<file path="src/rtl/writeback_arbiter_pkg.sv">
// -----------------------------------------------------------------------------
// writeback_arbiter_pkg
// Shared definitions for the writeback arbiter and its per-source slots.
// Width derivations live here so the register file and the arbiter agree on
// how wide a register index is for a given register count.
// No ports (package).
// -----------------------------------------------------------------------------
package writeback_arbiter_pkg;

  // Index width needed to address `count` items; never narrower than 1 bit so
  // degenerate configurations (a single register or source) still elaborate.
  function automatic int index_size(input int count);
    return (count > 1) ? $clog2(count) : 1;
  endfunction

endpackage

</file>
<file path="src/rtl/writeback_slot.sv">
// -----------------------------------------------------------------------------
// writeback_slot
// One pending writeback entry {index, data} held on behalf of a single result
// producer until the arbiter grants it a register-file write port.
//
// Ports
//   clock       in   rising-edge clock
//   reset       in   synchronous, active-high; clears the pending flag only
//   load        in   capture load_index/load_data and mark pending
//   clear       in   entry granted this cycle; drop pending unless reloaded
//   load_index  in   destination register of the incoming result
//   load_data   in   value of the incoming result
//   pending     out  entry holds a result not yet written back
//   index       out  stored destination register
//   data        out  stored result value
// -----------------------------------------------------------------------------
module writeback_slot #(
  parameter int SIZE       = 32,
  parameter int INDEX_SIZE = 5
) (
  input  logic                  clock,
  input  logic                  reset,
  input  logic                  load,
  input  logic                  clear,
  input  logic [INDEX_SIZE-1:0] load_index,
  input  logic [SIZE-1:0]       load_data,
  output logic                  pending,
  output logic [INDEX_SIZE-1:0] index,
  output logic [SIZE-1:0]       data
);

  // A load on the same edge as a clear wins: the old entry leaves through the
  // write port while the new one takes its place, sustaining one result per
  // cycle from a single source.
  always_ff @(posedge clock) begin
    if (reset) begin
      pending <= 1'b0;
    end else if (load) begin
      pending <= 1'b1;
    end else if (clear) begin
      pending <= 1'b0;
    end
  end

  // Payload carries no reset; it is meaningless while pending is low.
  always_ff @(posedge clock) begin
    if (load) begin
      index <= load_index;
      data  <= load_data;
    end
  end

endmodule

</file>
<file path="src/rtl/writeback_arbiter.sv">
// -----------------------------------------------------------------------------
// writeback_arbiter
// Collects results from SOURCE_COUNT producers, holds one pending entry per
// producer and forwards up to WRITE_COUNT of them per cycle to the register
// file write ports, round-robin, never writing the same register twice in one
// cycle.
//
// Configuration macro: WRITEBACK_ARBITER_BYPASS_EN
//   undefined (default): write ports are registered; a result accepted at one
//                        edge appears on the write port after the next edge.
//   defined            : write ports show the current cycle's grants
//                        combinationally; the register file commits at the
//                        same edge that clears the pending entry.
//
// Ports
//   clock         in   rising-edge clock
//   reset         in   synchronous, active-high
//   source_valid  in   [SOURCE_COUNT]                       result offered
//   source_ready  out  [SOURCE_COUNT]                       result accepted
//   source_index  in   [SOURCE_COUNT*REGISTER_INDEX_SIZE]   destination, flat
//   source_data   in   [SOURCE_COUNT*SIZE]                  value, flat
//   write_enable  out  [WRITE_COUNT]                        write strobe
//   write_index   out  [WRITE_COUNT*REGISTER_INDEX_SIZE]    destination, flat
//   write_data    out  [WRITE_COUNT*SIZE]                   value, flat
// -----------------------------------------------------------------------------
module writeback_arbiter
  import writeback_arbiter_pkg::*;
#(
  parameter  int SIZE                = 32,
  parameter  int REGISTER_COUNT      = 31,
  parameter  int SOURCE_COUNT        = 4,
  parameter  int WRITE_COUNT         = 2,
  localparam int REGISTER_INDEX_SIZE = index_size(REGISTER_COUNT)
) (
  input  logic                                       clock,
  input  logic                                       reset,
  input  logic [SOURCE_COUNT-1:0]                    source_valid,
  output logic [SOURCE_COUNT-1:0]                    source_ready,
  input  logic [SOURCE_COUNT*REGISTER_INDEX_SIZE-1:0] source_index,
  input  logic [SOURCE_COUNT*SIZE-1:0]               source_data,
  output logic [WRITE_COUNT-1:0]                     write_enable,
  output logic [WRITE_COUNT*REGISTER_INDEX_SIZE-1:0] write_index,
  output logic [WRITE_COUNT*SIZE-1:0]                write_data
);

  localparam int POINTER_SIZE = index_size(SOURCE_COUNT);

  logic [SOURCE_COUNT-1:0]        pending;
  logic [SOURCE_COUNT-1:0]        granted;
  logic [SOURCE_COUNT-1:0]        load;
  logic [REGISTER_INDEX_SIZE-1:0] slot_index [SOURCE_COUNT];
  logic [SIZE-1:0]                slot_data  [SOURCE_COUNT];

  logic [WRITE_COUNT-1:0]         grant_enable;
  logic [REGISTER_INDEX_SIZE-1:0] grant_index [WRITE_COUNT];
  logic [SIZE-1:0]                grant_data  [WRITE_COUNT];

  logic [POINTER_SIZE-1:0]        rr_pointer;
  logic [POINTER_SIZE-1:0]        rr_next;

  // Ready looks only at slot occupancy and this cycle's grant, never at
  // source_valid, so producers can use it without a combinational loop.
  assign source_ready = ~pending | granted;
  assign load         = source_valid & source_ready;

  for (genvar s = 0; s < SOURCE_COUNT; s++) begin : g_slot
    writeback_slot #(
      .SIZE       (SIZE),
      .INDEX_SIZE (REGISTER_INDEX_SIZE)
    ) u_slot (
      .clock      (clock),
      .reset      (reset),
      .load       (load[s]),
      .clear      (granted[s]),
      .load_index (source_index[s*REGISTER_INDEX_SIZE +: REGISTER_INDEX_SIZE]),
      .load_data  (source_data[s*SIZE +: SIZE]),
      .pending    (pending[s]),
      .index      (slot_index[s]),
      .data       (slot_data[s])
    );
  end

  // Walk the sources starting at rr_pointer. Each pending entry whose index
  // differs from every entry already granted this cycle takes the next free
  // write port; a clashing entry is skipped and simply stays pending.
  always_comb begin
    int                      count;
    logic                    conflict;
    logic [POINTER_SIZE-1:0] s;
    granted      = '0;
    grant_enable = '0;
    for (int p = 0; p < WRITE_COUNT; p++) begin
      grant_index[p] = '0;
      grant_data[p]  = '0;
    end
    rr_next  = rr_pointer;
    count    = 0;
    conflict = 1'b0;
    s        = '0;
    for (int k = 0; k < SOURCE_COUNT; k++) begin
      s        = POINTER_SIZE'((int'(rr_pointer) + k) % SOURCE_COUNT);
      conflict = 1'b0;
      for (int p = 0; p < WRITE_COUNT; p++) begin
        if (p < count && grant_index[p] == slot_index[s]) begin
          conflict = 1'b1;
        end
      end
      if (pending[s] && count < WRITE_COUNT && !conflict) begin
        granted[s] = 1'b1;
        for (int p = 0; p < WRITE_COUNT; p++) begin
          if (p == count) begin
            grant_enable[p] = 1'b1;
            grant_index[p]  = slot_index[s];
            grant_data[p]   = slot_data[s];
          end
        end
        count   = count + 1;
        rr_next = POINTER_SIZE'((int'(s) + 1) % SOURCE_COUNT);
      end
    end
  end

  always_ff @(posedge clock) begin
    if (reset) begin
      rr_pointer <= '0;
    end else begin
      rr_pointer <= rr_next;
    end
  end

`ifdef WRITEBACK_ARBITER_BYPASS_EN
  // Grants go straight to the register file; masking with reset keeps a
  // reset edge from committing anything.
  always_comb begin
    write_enable = grant_enable & {WRITE_COUNT{~reset}};
    write_index  = '0;
    write_data   = '0;
    for (int p = 0; p < WRITE_COUNT; p++) begin
      write_index[p*REGISTER_INDEX_SIZE +: REGISTER_INDEX_SIZE] = grant_index[p];
      write_data[p*SIZE +: SIZE]                                = grant_data[p];
    end
  end
`else
  // Grant -> write port register boundary.
  always_ff @(posedge clock) begin
    if (reset) begin
      write_enable <= '0;
      write_index  <= '0;
      write_data   <= '0;
    end else begin
      write_enable <= grant_enable;
      for (int p = 0; p < WRITE_COUNT; p++) begin
        write_index[p*REGISTER_INDEX_SIZE +: REGISTER_INDEX_SIZE] <= grant_index[p];
        write_data[p*SIZE +: SIZE]                                <= grant_data[p];
      end
    end
  end
`endif

endmodule

</file>
<file path="config.mk">
export PLATFORM = ihp-sg13g2
export DESIGN_NAME = writeback_arbiter
export DESIGN_NICKNAME = d
export VERILOG_FILES = /design/src/rtl/writeback_arbiter_pkg.sv /design/src/rtl/writeback_slot.sv /design/src/rtl/writeback_arbiter.sv
export SDC_FILE = /design/constraint.sdc
export NUM_CORES = 1
export LEC_CHECK = 0
export BUFFER_PORTS_ARGS = -buffer_cell sg13g2_buf_2
export CAP_MARGIN = 5
export CORE_MARGIN = 20
export CORE_UTILIZATION = 60
export DETAILED_ROUTE_END_ITERATION = 8
export PLACE_DENSITY = 0.94
export SLEW_MARGIN = 0
export SYNTH_ARGS = -nofsm -noshare
export SYNTH_HDL_FRONTEND = slang
export SYNTH_SLANG_ARGS = --single-unit
export TNS_END_PERCENT = 50
</file>
<file path="constraint.sdc">
create_clock -name clock -period 2.65 [get_ports clock]
set_clock_uncertainty 0.2 [all_clocks]
set_input_delay 0 -clock clock [delete_from_list [all_inputs] [get_ports clock]]
set_output_delay 0 -clock clock [all_outputs]
set_load 0.02 [all_outputs]
</file>
==> results of run 1 <==
## layout by cell type, fill, tap and decap left out, types with 5 or more instances in the layout
cell type / count
nor2_1: 52
nand4_1: 118
buf_4: 19
o21ai_1: 174
nand3_1: 12
buf_16: 32
mux4_1: 24
buf_2: 269
tiehi: 230
a221oi_1: 11
nor2b_1: 20
xor2_1: 7
buf_1: 205
buf_8: 31
nand2b_1: 24
a21o_1: 9
inv_1: 26
a21oi_1: 51
a22oi_1: 83
xnor2_1: 9
dfrbpq_2: 7
dlygate4sd3_1: 154
nand2_1: 89
dfrbpq_1: 223
mux2_1: 379
and2_1: 82
nor3_1: 5
## report_power, final
part	switching, W	internal, W
Sequential	0.000756	0.00631
Clock	0.00112	0.00200
Combinational	0.00459	0.00391
Total	0.00647	0.0122
## cell type report
type,count,area share (%)
clock inverters,1,0.0194
flip-flops and latches,230,30.2
clock buffers,41,4.46
repair buffers,669,19.4
multi-input cells,1184,41.0
tie cells,230,4.47
inverters,28,0.437
## routing by layer
metal   part of all wire (%)  up-vias  GRT usage, %
Metal5                  0.35        -             0
Metal4                    18       71          4.54
Metal3                    36     1916          19.9
Metal2                    46     7927          40.9
Metal1                     -     7430             -
## sequential cells by signal (all words and copies together), names as in the netlist
signal,count
g_slot.u_slot.pending,4
g_slot.u_slot.index,20
g_slot.u_slot.data,128
write_index,10
write_enable,2
rr_pointer,2
write_data,64
## logic make-up after synthesis
kind of cell | count (synthesis) | share of synthesized area, %
DFF | 230 | 38.7
buffers and inverters | 226 | 8.77
and+or+nand+nor | 433 | 13.7
other | 1 | 0.0249
muxes | 403 | 26.8
AOI/OAI and AO/OA | 332 | 11.2
xor gates and xnor gates | 16 | 0.798
## stage by stage
step,util (%),setup TNS [ns]
floorplan,-,0
global placement,69.1,0
detailed placement,69.1,-0.107
CTS,78.1,-0.0194
global route,78.8,-7.02
finish,78.8,-2.59
## what timing repair did
item | CTS | global route
setup buffers | 7 | 22
setup endpoints to repair | 54 | 185
pin swaps | 4 | 15
resized for setup | 10 | 43
endpoints found under the hold margin | 175 | 0
hold buffers | 154 | 0
## worst max-delay path, cell delays in order, from the launching register on
cell and delay [ns]:
dfrbpq_2 0.21, buf_8 0.10, inv_4 0.07, mux4_1 0.31, buf_1 0.09, a221oi_1 0.23, a21oi_2 0.08, xor2_1 0.09
nand4_1 0.21, buf_1 0.13, buf_1 0.10, a21o_1 0.14, nand3_1 0.07, buf_4 0.13, buf_2 0.14, buf_8 0.12
mux2_1 0.20
## path summary, 6_finish.rpt
path,from,end,slack [ns],depth (start not counted)
hold reg to reg,g_slot[0].u_slot.data[5]$_DFFE_PP_,g_slot[0].u_slot.data[5]$_DFFE_PP_,0.13,1
setup reg to reg,rr_pointer[0]$_SDFFE_PP0P_,g_slot[2].u_slot.data[28]$_DFFE_PP_,-0.10,16
hold / removal,source_data[126],g_slot[3].u_slot.data[30]$_DFFE_PP_,0.06,3
setup / recovery,rr_pointer[0]$_SDFFE_PP0P_,g_slot[2].u_slot.data[28]$_DFFE_PP_,-0.10,16
==> run_results.csv, run 1 <==
group,metric,value,unit
sta,fin_ws,-0.105,ns
synthesis,synth_cells,1641,
synthesis,synthMostInstantiatedCell,"mux2_1",
sta,max_slew.worst_pin.slew,0.409,ns
synthesis,synth_common_cells,"379 x mux2_1, 230 x dfrbpq_1, 174 x o21ai_1",
floorplanning,num_rows,57,
synthesis,yosys.area.top_type,"dfrbpq_1",
finish,area_delta_synth_final,28.3,%
route,drtAntennaViolNets,0,
floorplanning,coreArea,47400,um^2
route,wirelength,87900,um
clocking,path_clk_slew,0.03,ns
sta,setup_violations,78,
power,p_per_area,500,nW/um^2
min_path,hold_class,"in2reg",
placed_design,gp_congestion,0.575,
clocking,clk_latency,0.30,ns
synthesis,ys_warn_count,1,
placed_design,placedCellCount,2159,
global_routing,grt_overflow,0,
floorplanning,dieArea,67700,um^2
critical_path,start_kind,"flip-flop",
placed_design,pre_cts_slack,-0.0327,ns
sta,final-hold-violation-count,0,
synthesis,synth_area_leaders,"dfrbpq_1 39%, mux2_1 24%, o21ai_1 5.4%",
clocking,cts.sinks,230,
finish,antenna-diode-count,0,
power,vdd_ir_drop_max,10200,uV
route,drt-metal2-wl,40000,um
global_routing,grt_pass1_vias,15800,
global_routing,grt_max_degree,9,
critical_path,endpoint_kind,"flip-flop",
clocking,ctsHtreeMaxLevel,3,
sta,timing.fmax,363,MHz
clocking,clockBufferDepth,3,
critical_path,crit_required,2.61,ns
power,power,0.0187,W
finish,multiInputGateArea,15300,um^2
global_routing,grt_pass1_wl,123000,um
finish,stdcell_area,37300,um^2
synthesis,syn-cell-area,29100,um^2
synthesis,netlist.area_leader.share,38.7,%
critical_path,cp_data_arrival_time,2.72,ns
synthesis,synth-seq-cells,230,
synthesis,synth-main-ff-cell,"dfrbpq_1",
critical_path,critPathKind,"reg2reg",
synthesis,avgSynthCellArea,17.7,um^2
floorplanning,nWellTaps,0,
route,first_pass_iters,5,
floorplanning,die_h,260,um
sta,final.min_clock_period,2.75,ns
floorplanning,initial_core_util,61.4,%
route,metal4WireLength,15800,um
clocking,cts_tree,"done",
synthesis,ys_seq_area_share,38.7,%
clocking,cts_buffers,38,
power,power_leakage,991,nW
sta,timing.final.crit_share,104,%
global_routing,track_usage,15.6,%
route,vias_per_cell,7.28,
run_status,status,"finished, violations left",
sta,hold_slack,0.0607,ns
floorplanning,io_pins,234,
sta,fanout_violations,0,
placed_design,place_area,32700,um^2
global_routing,antenna_found_initial,0,
finish,final_cells,2383,
route,dr_wl_metal3,31800,um
clocking,root_buffer,"buf_8",
finish,fillCellCount,1614,
flow_run,max-cap-violations,0,
route,routedWlPerCell,36.9,um
sta,drv_slew,0,
run_status,violations,"negative setup slack",
placed_design,placement.io_buffers,233,
finish,ff_latch_area,11300,um^2
sta,slew_headroom,83.7,%
floorplanning,die_w,260,um
finish,drive_gt1_share,15.7,%
critical_path,crit_fanout,8,
route,drc,0,
placed_design,dpl.hpwl,55800,um
finish,finalNetCount,2535,
synthesis,ys_types,36,
route,vias,17300,
route,drt_iter0_markers,2010,
(Power assumes the default switching activity.)
==> inputs of run 2 (changes only) <==
Settings changed: BUFFER_PORTS_ARGS -buffer_cell sg13g2_buf_2 to default, CORE_UTILIZATION 60 to 64, DONT_BUFFER_PORTS from default to 1, PLACE_DENSITY 0.94 to 0.92, SLEW_MARGIN 0 to 20.
==> run 2 against run 1 <==
  * The run ends with negative hold slack, max-fanout violations, negative setup slack unresolved
  * Sequential power increased by 5.2%
  * Combinational power decreased by 2%
  * Flip-flop and latch count unchanged
  * Total power increased by 1.5%
  * Register-to-register slack improved by 0.02 ns
  * Setup slack improved by 0.015 ns
  * Non-clock buffer count decreased by 102
  * Clock power increased by 1%
  * Count of clock-buffer cells in the layout unchanged
  * Via count increased by 1.0%
  * Critical path type unchanged
==> run_results.csv, run 2 (synthesis gave the netlist of run 1 again) <==
group,metric,value,unit
run_status,status,"finished, violations left",
run_status,violations,"negative hold slack, max-fanout violations, negative setup slack",
floorplanning,die_w,253,um
route,first_pass_iters,5,
clocking,cts_tree,"done",
finish,mostFrequentLayoutCells,"377 x mux2_1, 267 x dlygate4sd3_1, 230 x tiehi",
min_path,hold_class,"in2reg",
sta,slew_headroom,86.2,%
finish,finish.utilization,84.4,%
critical_path,start_kind,"flip-flop",
critical_path,cp_data_arrival_time,2.71,ns
finish,final_common_cell,"mux2_1",
route,vias,17500,
floorplanning,io_pins,234,
floorplanning,coreArea,44200,um^2
finish,reg.largest.list,"g_slot.u_slot.data (128), write_data (64), g_slot.u_slot.index (20)",
sta,timing.fmax,365,MHz
global_routing,grt_overflow,0,
global_routing,busiest_layer,"Metal2",
clocking,path_clk_slew,0.03,ns
sta,drv_slew,0,
floorplanning,nWellTaps,0,
global_routing,grt_max_degree,83,
clocking,clk_latency,0.30,ns
sta,rsz0062_at_grt,"yes",
global_routing,grt_pass1_vias,15900,
sta,fanout_violations,1,
floorplanning,initial_core_util,65.8,%
sta,setup_violations,39,
route,wirelength,94100,um
clocking,clockBufferDepth,3,
clocking,root_buffer,"buf_8",
floorplanning,die_h,253,um
sta,fin_setup_tns,-0.957,ns
power,vdd_ir_drop_max,12800,uV
global_routing,track_usage,17.4,%
sta,final-hold-violation-count,14,
route,drtAntennaViolNets,0,
placed_design,dpl.hpwl,54200,um
finish,drive_gt1_share,7.58,%
finish,finalNetCount,2433,
floorplanning,num_rows,55,
sta,timing.final.crit_share,103,%
global_routing,use_metal4,6.63,%
critical_path,crit_required,2.62,ns
power,power_leakage,821,nW
finish,largest_reg_flops,128,
min_path,whs_path_depth,2,
finish,area_delta_synth_final,28.2,%
critical_path,crit_fanout,6,
finish,antenna-diode-count,0,
power,p_per_area,508,nW/um^2
sta,fin_ws,-0.0899,ns
route,routedWlPerCell,41.2,um
route,vias_per_cell,7.68,
flow_run,max-cap-violations,0,
clocking,cts.sinks,230,
placed_design,placement.io_buffers,0,
global_routing,metal2_usage,44.8,%
sta,final.min_clock_period,2.74,ns
floorplanning,dieArea,64100,um^2
critical_path,endpoint_kind,"flip-flop",
sta,max_slew.worst_pin.slew,0.346,ns
sta,hold_slack,-0.0597,ns
clocking,ctsHtreeMaxLevel,3,
route,drc,0,
global_routing,antenna_found_initial,0,
critical_path,critPathKind,"reg2reg",
finish,top_register,"g_slot.u_slot.data",
global_routing,grt_use_metal3,21.4,%
route,drt_iter0_markers,2607,
placed_design,gp_congestion,0.560,
global_routing,grt_pass1_wl,128000,um
clocking,cts_buffers,38,
critical_path,r2r_cells,14,
[run 2: metrics by stage]
stage                     setup slack, ns  power (W)  instance area [um^2]  cells
after floorplan                     0.424     0.0127                 30800   1870
after global placement             0.0312     0.0137                 30600   1937
after detailed placement          -0.0880     0.0141                 30600   1937
after CTS                         -0.0136     0.0177                 36500   2237
after global routing               -0.162     0.0195                 37300   2281
final                             -0.0899     0.0190                 37300   2281
[run 2: cell type report]
cell class / instances / area, um^2
tie cells: 230 / 1670
fillers: 1297 / 6890
flip-flops and latches: 230 / 11300
clock buffers: 41 / 1660
multi-input cells: 1184 / 15300
clock inverters: 1 / 7.26
repair buffers: 567 / 7210
inverters: 28 / 163
[run 2: report_power, final]
part	internal, W	switching [W]
Clock	0.00200	0.00116
Combinational	0.00396	0.00442
Sequential	0.00632	0.00111
Total	0.0123	0.00668
[run 2: timing repair]
action,4_1_cts,5_1_grt
endpoints found under the setup margin,107,209
gates resized for setup,6,90
hold buffers,252,18
setup buffers,6,21
cloned,0,0
endpoints found under the hold margin,230,77
pin swaps,4,17
[run 2: path summary, 6_finish.rpt]
path,slack [ns],endpoint,from
setup / recovery,-0.09,g_slot[0].u_slot.data[0]$_DFFE_PP_,g_slot[1].u_slot.index[0]$_DFFE_PP_
hold / removal,-0.06,rr_pointer[0]$_SDFFE_PP0P_,reset
setup reg to reg,-0.09,g_slot[0].u_slot.data[0]$_DFFE_PP_,g_slot[1].u_slot.index[0]$_DFFE_PP_
hold reg to reg,0.13,g_slot[2].u_slot.index[0]$_DFFE_PP_,g_slot[2].u_slot.index[0]$_DFFE_PP_
[run 2: critical path: stages (launching register included)]
cell and delay (ns):
dfrbpq_1 0.23, buf_1 0.16, nor2b_1 0.10, o21ai_1 0.14, nand4_1 0.18, or4_1 0.25, a221oi_1 0.23, buf_1 0.14
or3_1 0.15, a221oi_1 0.12, o21ai_1 0.09, buf_2 0.13, buf_2 0.12, buf_2 0.15, mux2_1 0.21
[run 2: per-layer routing]
metal   routed length (um)  share of wire [%]  vias to the layer above
Metal1                   -                  -                     7223
Metal2               41600                 44                     8011
Metal3               32900                 35                     2153
Metal4               19000                 20                      136
Metal5                 607               0.65                        -
==> inputs of run 3 (changes only) <==
Settings changed: REMOVE_ABC_BUFFERS from default to 1.
==> run 3 against run 2 <==
  * The flow finishes with violations (max-fanout violations, negative setup slack)
  * Wire length down 2.1%
  * Sequential power down 1%
  * Die area unchanged
  * Non-clock buffer count up 36
  * Hold slack better by 0.065 ns
  * First-iteration DRC count down 15%
  * Maximum frequency down 5.1%
  * Core utilization up 1.9 points
  * Final area up 2.3%
  * Total power up 0.95%
  * Via count down 0.95%
  * Cell count up 1.6%
==> run_results.csv, run 3 (synthesis gave the netlist of run 1 again) <==
group,metric,value,unit
run_status,status,"finished, violations left",
run_status,violations,"max-fanout violations, negative setup slack",
route,dr_wl_metal3,32300,um
sta,final.min_clock_period,2.89,ns
clocking,root_buffer,"buf_8",
critical_path,startpoint,"rr_pointer[0]$_SDFFE_PP0P_",
route,first_pass_iters,7,
floorplanning,coreArea,44200,um^2
global_routing,track_usage,17.0,%
flow_run,max-cap-violations,0,
floorplanning,initial_core_util,65.8,%
floorplanning,die_h,253,um
min_path,whs_path_depth,2,
finish,drive_gt1_share,8.37,%
critical_path,cp_common_cell,"buf_8",
floorplanning,io_pins,234,
route,vias,17400,
sta,fin_ws,-0.236,ns
sta,final-hold-violation-count,0,
critical_path,cp_data_arrival_time,2.85,ns
route,drtAntennaViolNets,0,
global_routing,grt_use_metal3,21.0,%
global_routing,grt_overflow,0,
sta,slew_headroom,79.7,%
critical_path,crit_family,"buffers and inverters",
route,vias_per_cell,7.49,
power,combPwrFrac,45.2,%
clocking,path_clk_slew,0.03,ns
global_routing,use_metal4,6.18,%
power,pwr-share-clk,16.4,%
placed_design,gp_congestion,0.569,
power,p_seq_share,38.3,%
finish,final_cells,2317,
critical_path,start_kind,"flip-flop",
route,drt-metal2-wl,41400,um
route,drt_iter0_markers,2218,
critical_path,crit_buf_inv,9,
global_routing,grt_pass1_vias,15600,
floorplanning,die_w,253,um
clocking,ctsHtreeMaxLevel,3,
power,p_int,0.0125,W
critical_path,endpoint_kind,"flip-flop",
clocking,clockBufferDepth,3,
critical_path,reg2reg_slack,-0.24,ns
placed_design,dpl.hpwl,53700,um
global_routing,metal2_usage,44.2,%
route,drc,0,
global_routing,grt_pass1_wl,125000,um
sta,max_slew.worst_pin.slew,0.509,ns
min_path,hold_end,"write_data[21]$_SDFF_PP0_",
critical_path,r2r-start,"rr_pointer[0]$_SDFFE_PP0P_",
finish,finalNetCount,2469,
finish,area_delta_synth_final,31.2,%
power,power_leakage,790,nW
sta,timing.fmax,346,MHz
global_routing,busiest_layer,"Metal2",
global_routing,grt_max_degree,83,
critical_path,crit_fanout,8,
sta,drv_slew,0,
critical_path,critPathKind,"reg2reg",
finish,reg.largest.list,"g_slot.u_slot.data (128), write_data (64), g_slot.u_slot.index (20)",
critical_path,slowest_stage,"mux4_1",
min_path,min-delay-start,"reset",
sta,setup_violations,161,
sta,fanout_violations,2,
power,p_per_area,502,nW/um^2
global_routing,antenna_found_initial,0,
critical_path,cp_slowest_stage_delay,0.30,ns
sta,fin_setup_tns,-18.85,ns
route,routedWlPerCell,39.7,um
finish,top_register,"g_slot.u_slot.data",
placed_design,pre_cts_slack,-0.0630,ns
finish,antenna-diode-count,0,
critical_path,crit_required,2.62,ns
critical_path,r2r_cells,17,
sta,timing.final.crit_share,109,%
clocking,cts.sinks,230,
route,metal4WireLength,17700,um
critical_path,r2r-end,"g_slot[2].u_slot.data[2]$_DFFE_PP_",
sta,rsz0062_at_grt,"yes",
power,p_sw_share,34.6,%
finish,final_common_cell,"mux2_1",
finish,finish.utilization,86.3,%
floorplanning,nWellTaps,0,
clocking,cts_tree,"done",
clocking,clk_latency,0.30,ns
power,vdd_ir_drop_max,14400,uV
floorplanning,num_rows,55,
power,switchingPower,0.00662,W
placed_design,place_area,30800,um^2
clocking,cts_buffers,38,
min_path,hold_class,"in2reg",
finish,stdcell_area,38200,um^2
floorplanning,dieArea,64100,um^2
finish,largest_reg_flops,128,
critical_path,crit_chain,"buf_8 > buf_8 > mux4_1 > buf_8 > a221oi_1 > nor2_1 > nor4_2 > nand4_1 > buf_1 > buf_2 > buf_2 > a21o_1 > nand3_1 > buf_8 > buf_16 > buf_16 > mux2_1",
finish,mostFrequentLayoutCells,"379 x mux2_1, 275 x dlygate4sd3_1, 230 x tiehi",
route,wirelength,92000,um
placed_design,placedCellCount,1929,
placed_design,placement.io_buffers,0,
## run 3: cell count changes in the layout (fill, tap and decap cells not counted), moves of 2 or more
cell and delta:
buf_16 +8, mux2_2 -2, dfrbpq_2 -10, dfrbpq_1 +10
buf_2 +9, dlygate4sd3_1 +8, buf_8 +11, mux2_1 +2
## run 3: worst max path at each step
stage | to | slack (ns) | depth (start not counted)
after global routing | source_ready[1] | -0.26 | 14
after global placement | g_slot[2].u_slot.data[2]$_DFFE_PP_ | 0.05 | 14
after detailed placement | g_slot[1].u_slot.data[4]$_DFFE_PP_ | -0.06 | 14
final | g_slot[2].u_slot.data[2]$_DFFE_PP_ | -0.24 | 17
after floorplan | g_slot[0].u_slot.data[0]$_DFFE_PP_ | -4.84 | 7
after CTS | source_ready[1] | 0.007 | 15
## run 3: cell type report
type	count	area (um^2)
clock inverter	1	7.26
inverter	28	172
clock buffer	41	1660
tie	230	1670
timing repair buffer	603	8050
multi-input combinational	1184	15300
sequential	230	11300
fill	1237	6050
## run 3: metrics by stage
| step | total power [W] | hold WS, ns |
|---|---|---|
| after floorplan | 0.0127 | -0.147 |
| after global placement | 0.0139 | -0.0889 |
| after detailed placement | 0.0142 | -0.0817 |
| after CTS | 0.0178 | -0.365 |
| after global routing | 0.0197 | 0.000183 |
| final | 0.0191 | 0.00497 |
## run 3: power groups by stage
stage | Sequential [W] | Clock (W) | Combinational (W)
6_report | 0.00734 | 0.00314 | 0.00866
5_1_grt | 0.00744 | 0.00324 | 0.00903
4_1_cts | 0.00726 | 0.00306 | 0.00751
3_5_place_dp | 0.00729 | 0 | 0.00693
3_3_place_gp | 0.00722 | 0 | 0.00664
2_1_floorplan | 0.00720 | 0 | 0.00550
## run 3: metal layers
| layer | vias up | share of wire [%] |
|---|---|---|
| Metal1 | 7300 | - |
| Metal2 | 8042 | 45 |
| Metal3 | 1924 | 35 |
| Metal4 | 91 | 19 |
| Metal5 | - | 0.64 |
## run 3: timing repair
action	4_1_cts	5_1_grt
hold buffers	269	9
setup buffers	14	52
resized for setup	20	86
pin swaps	4	24
endpoints found under the hold margin	230	64
endpoints found under the setup margin	85	180
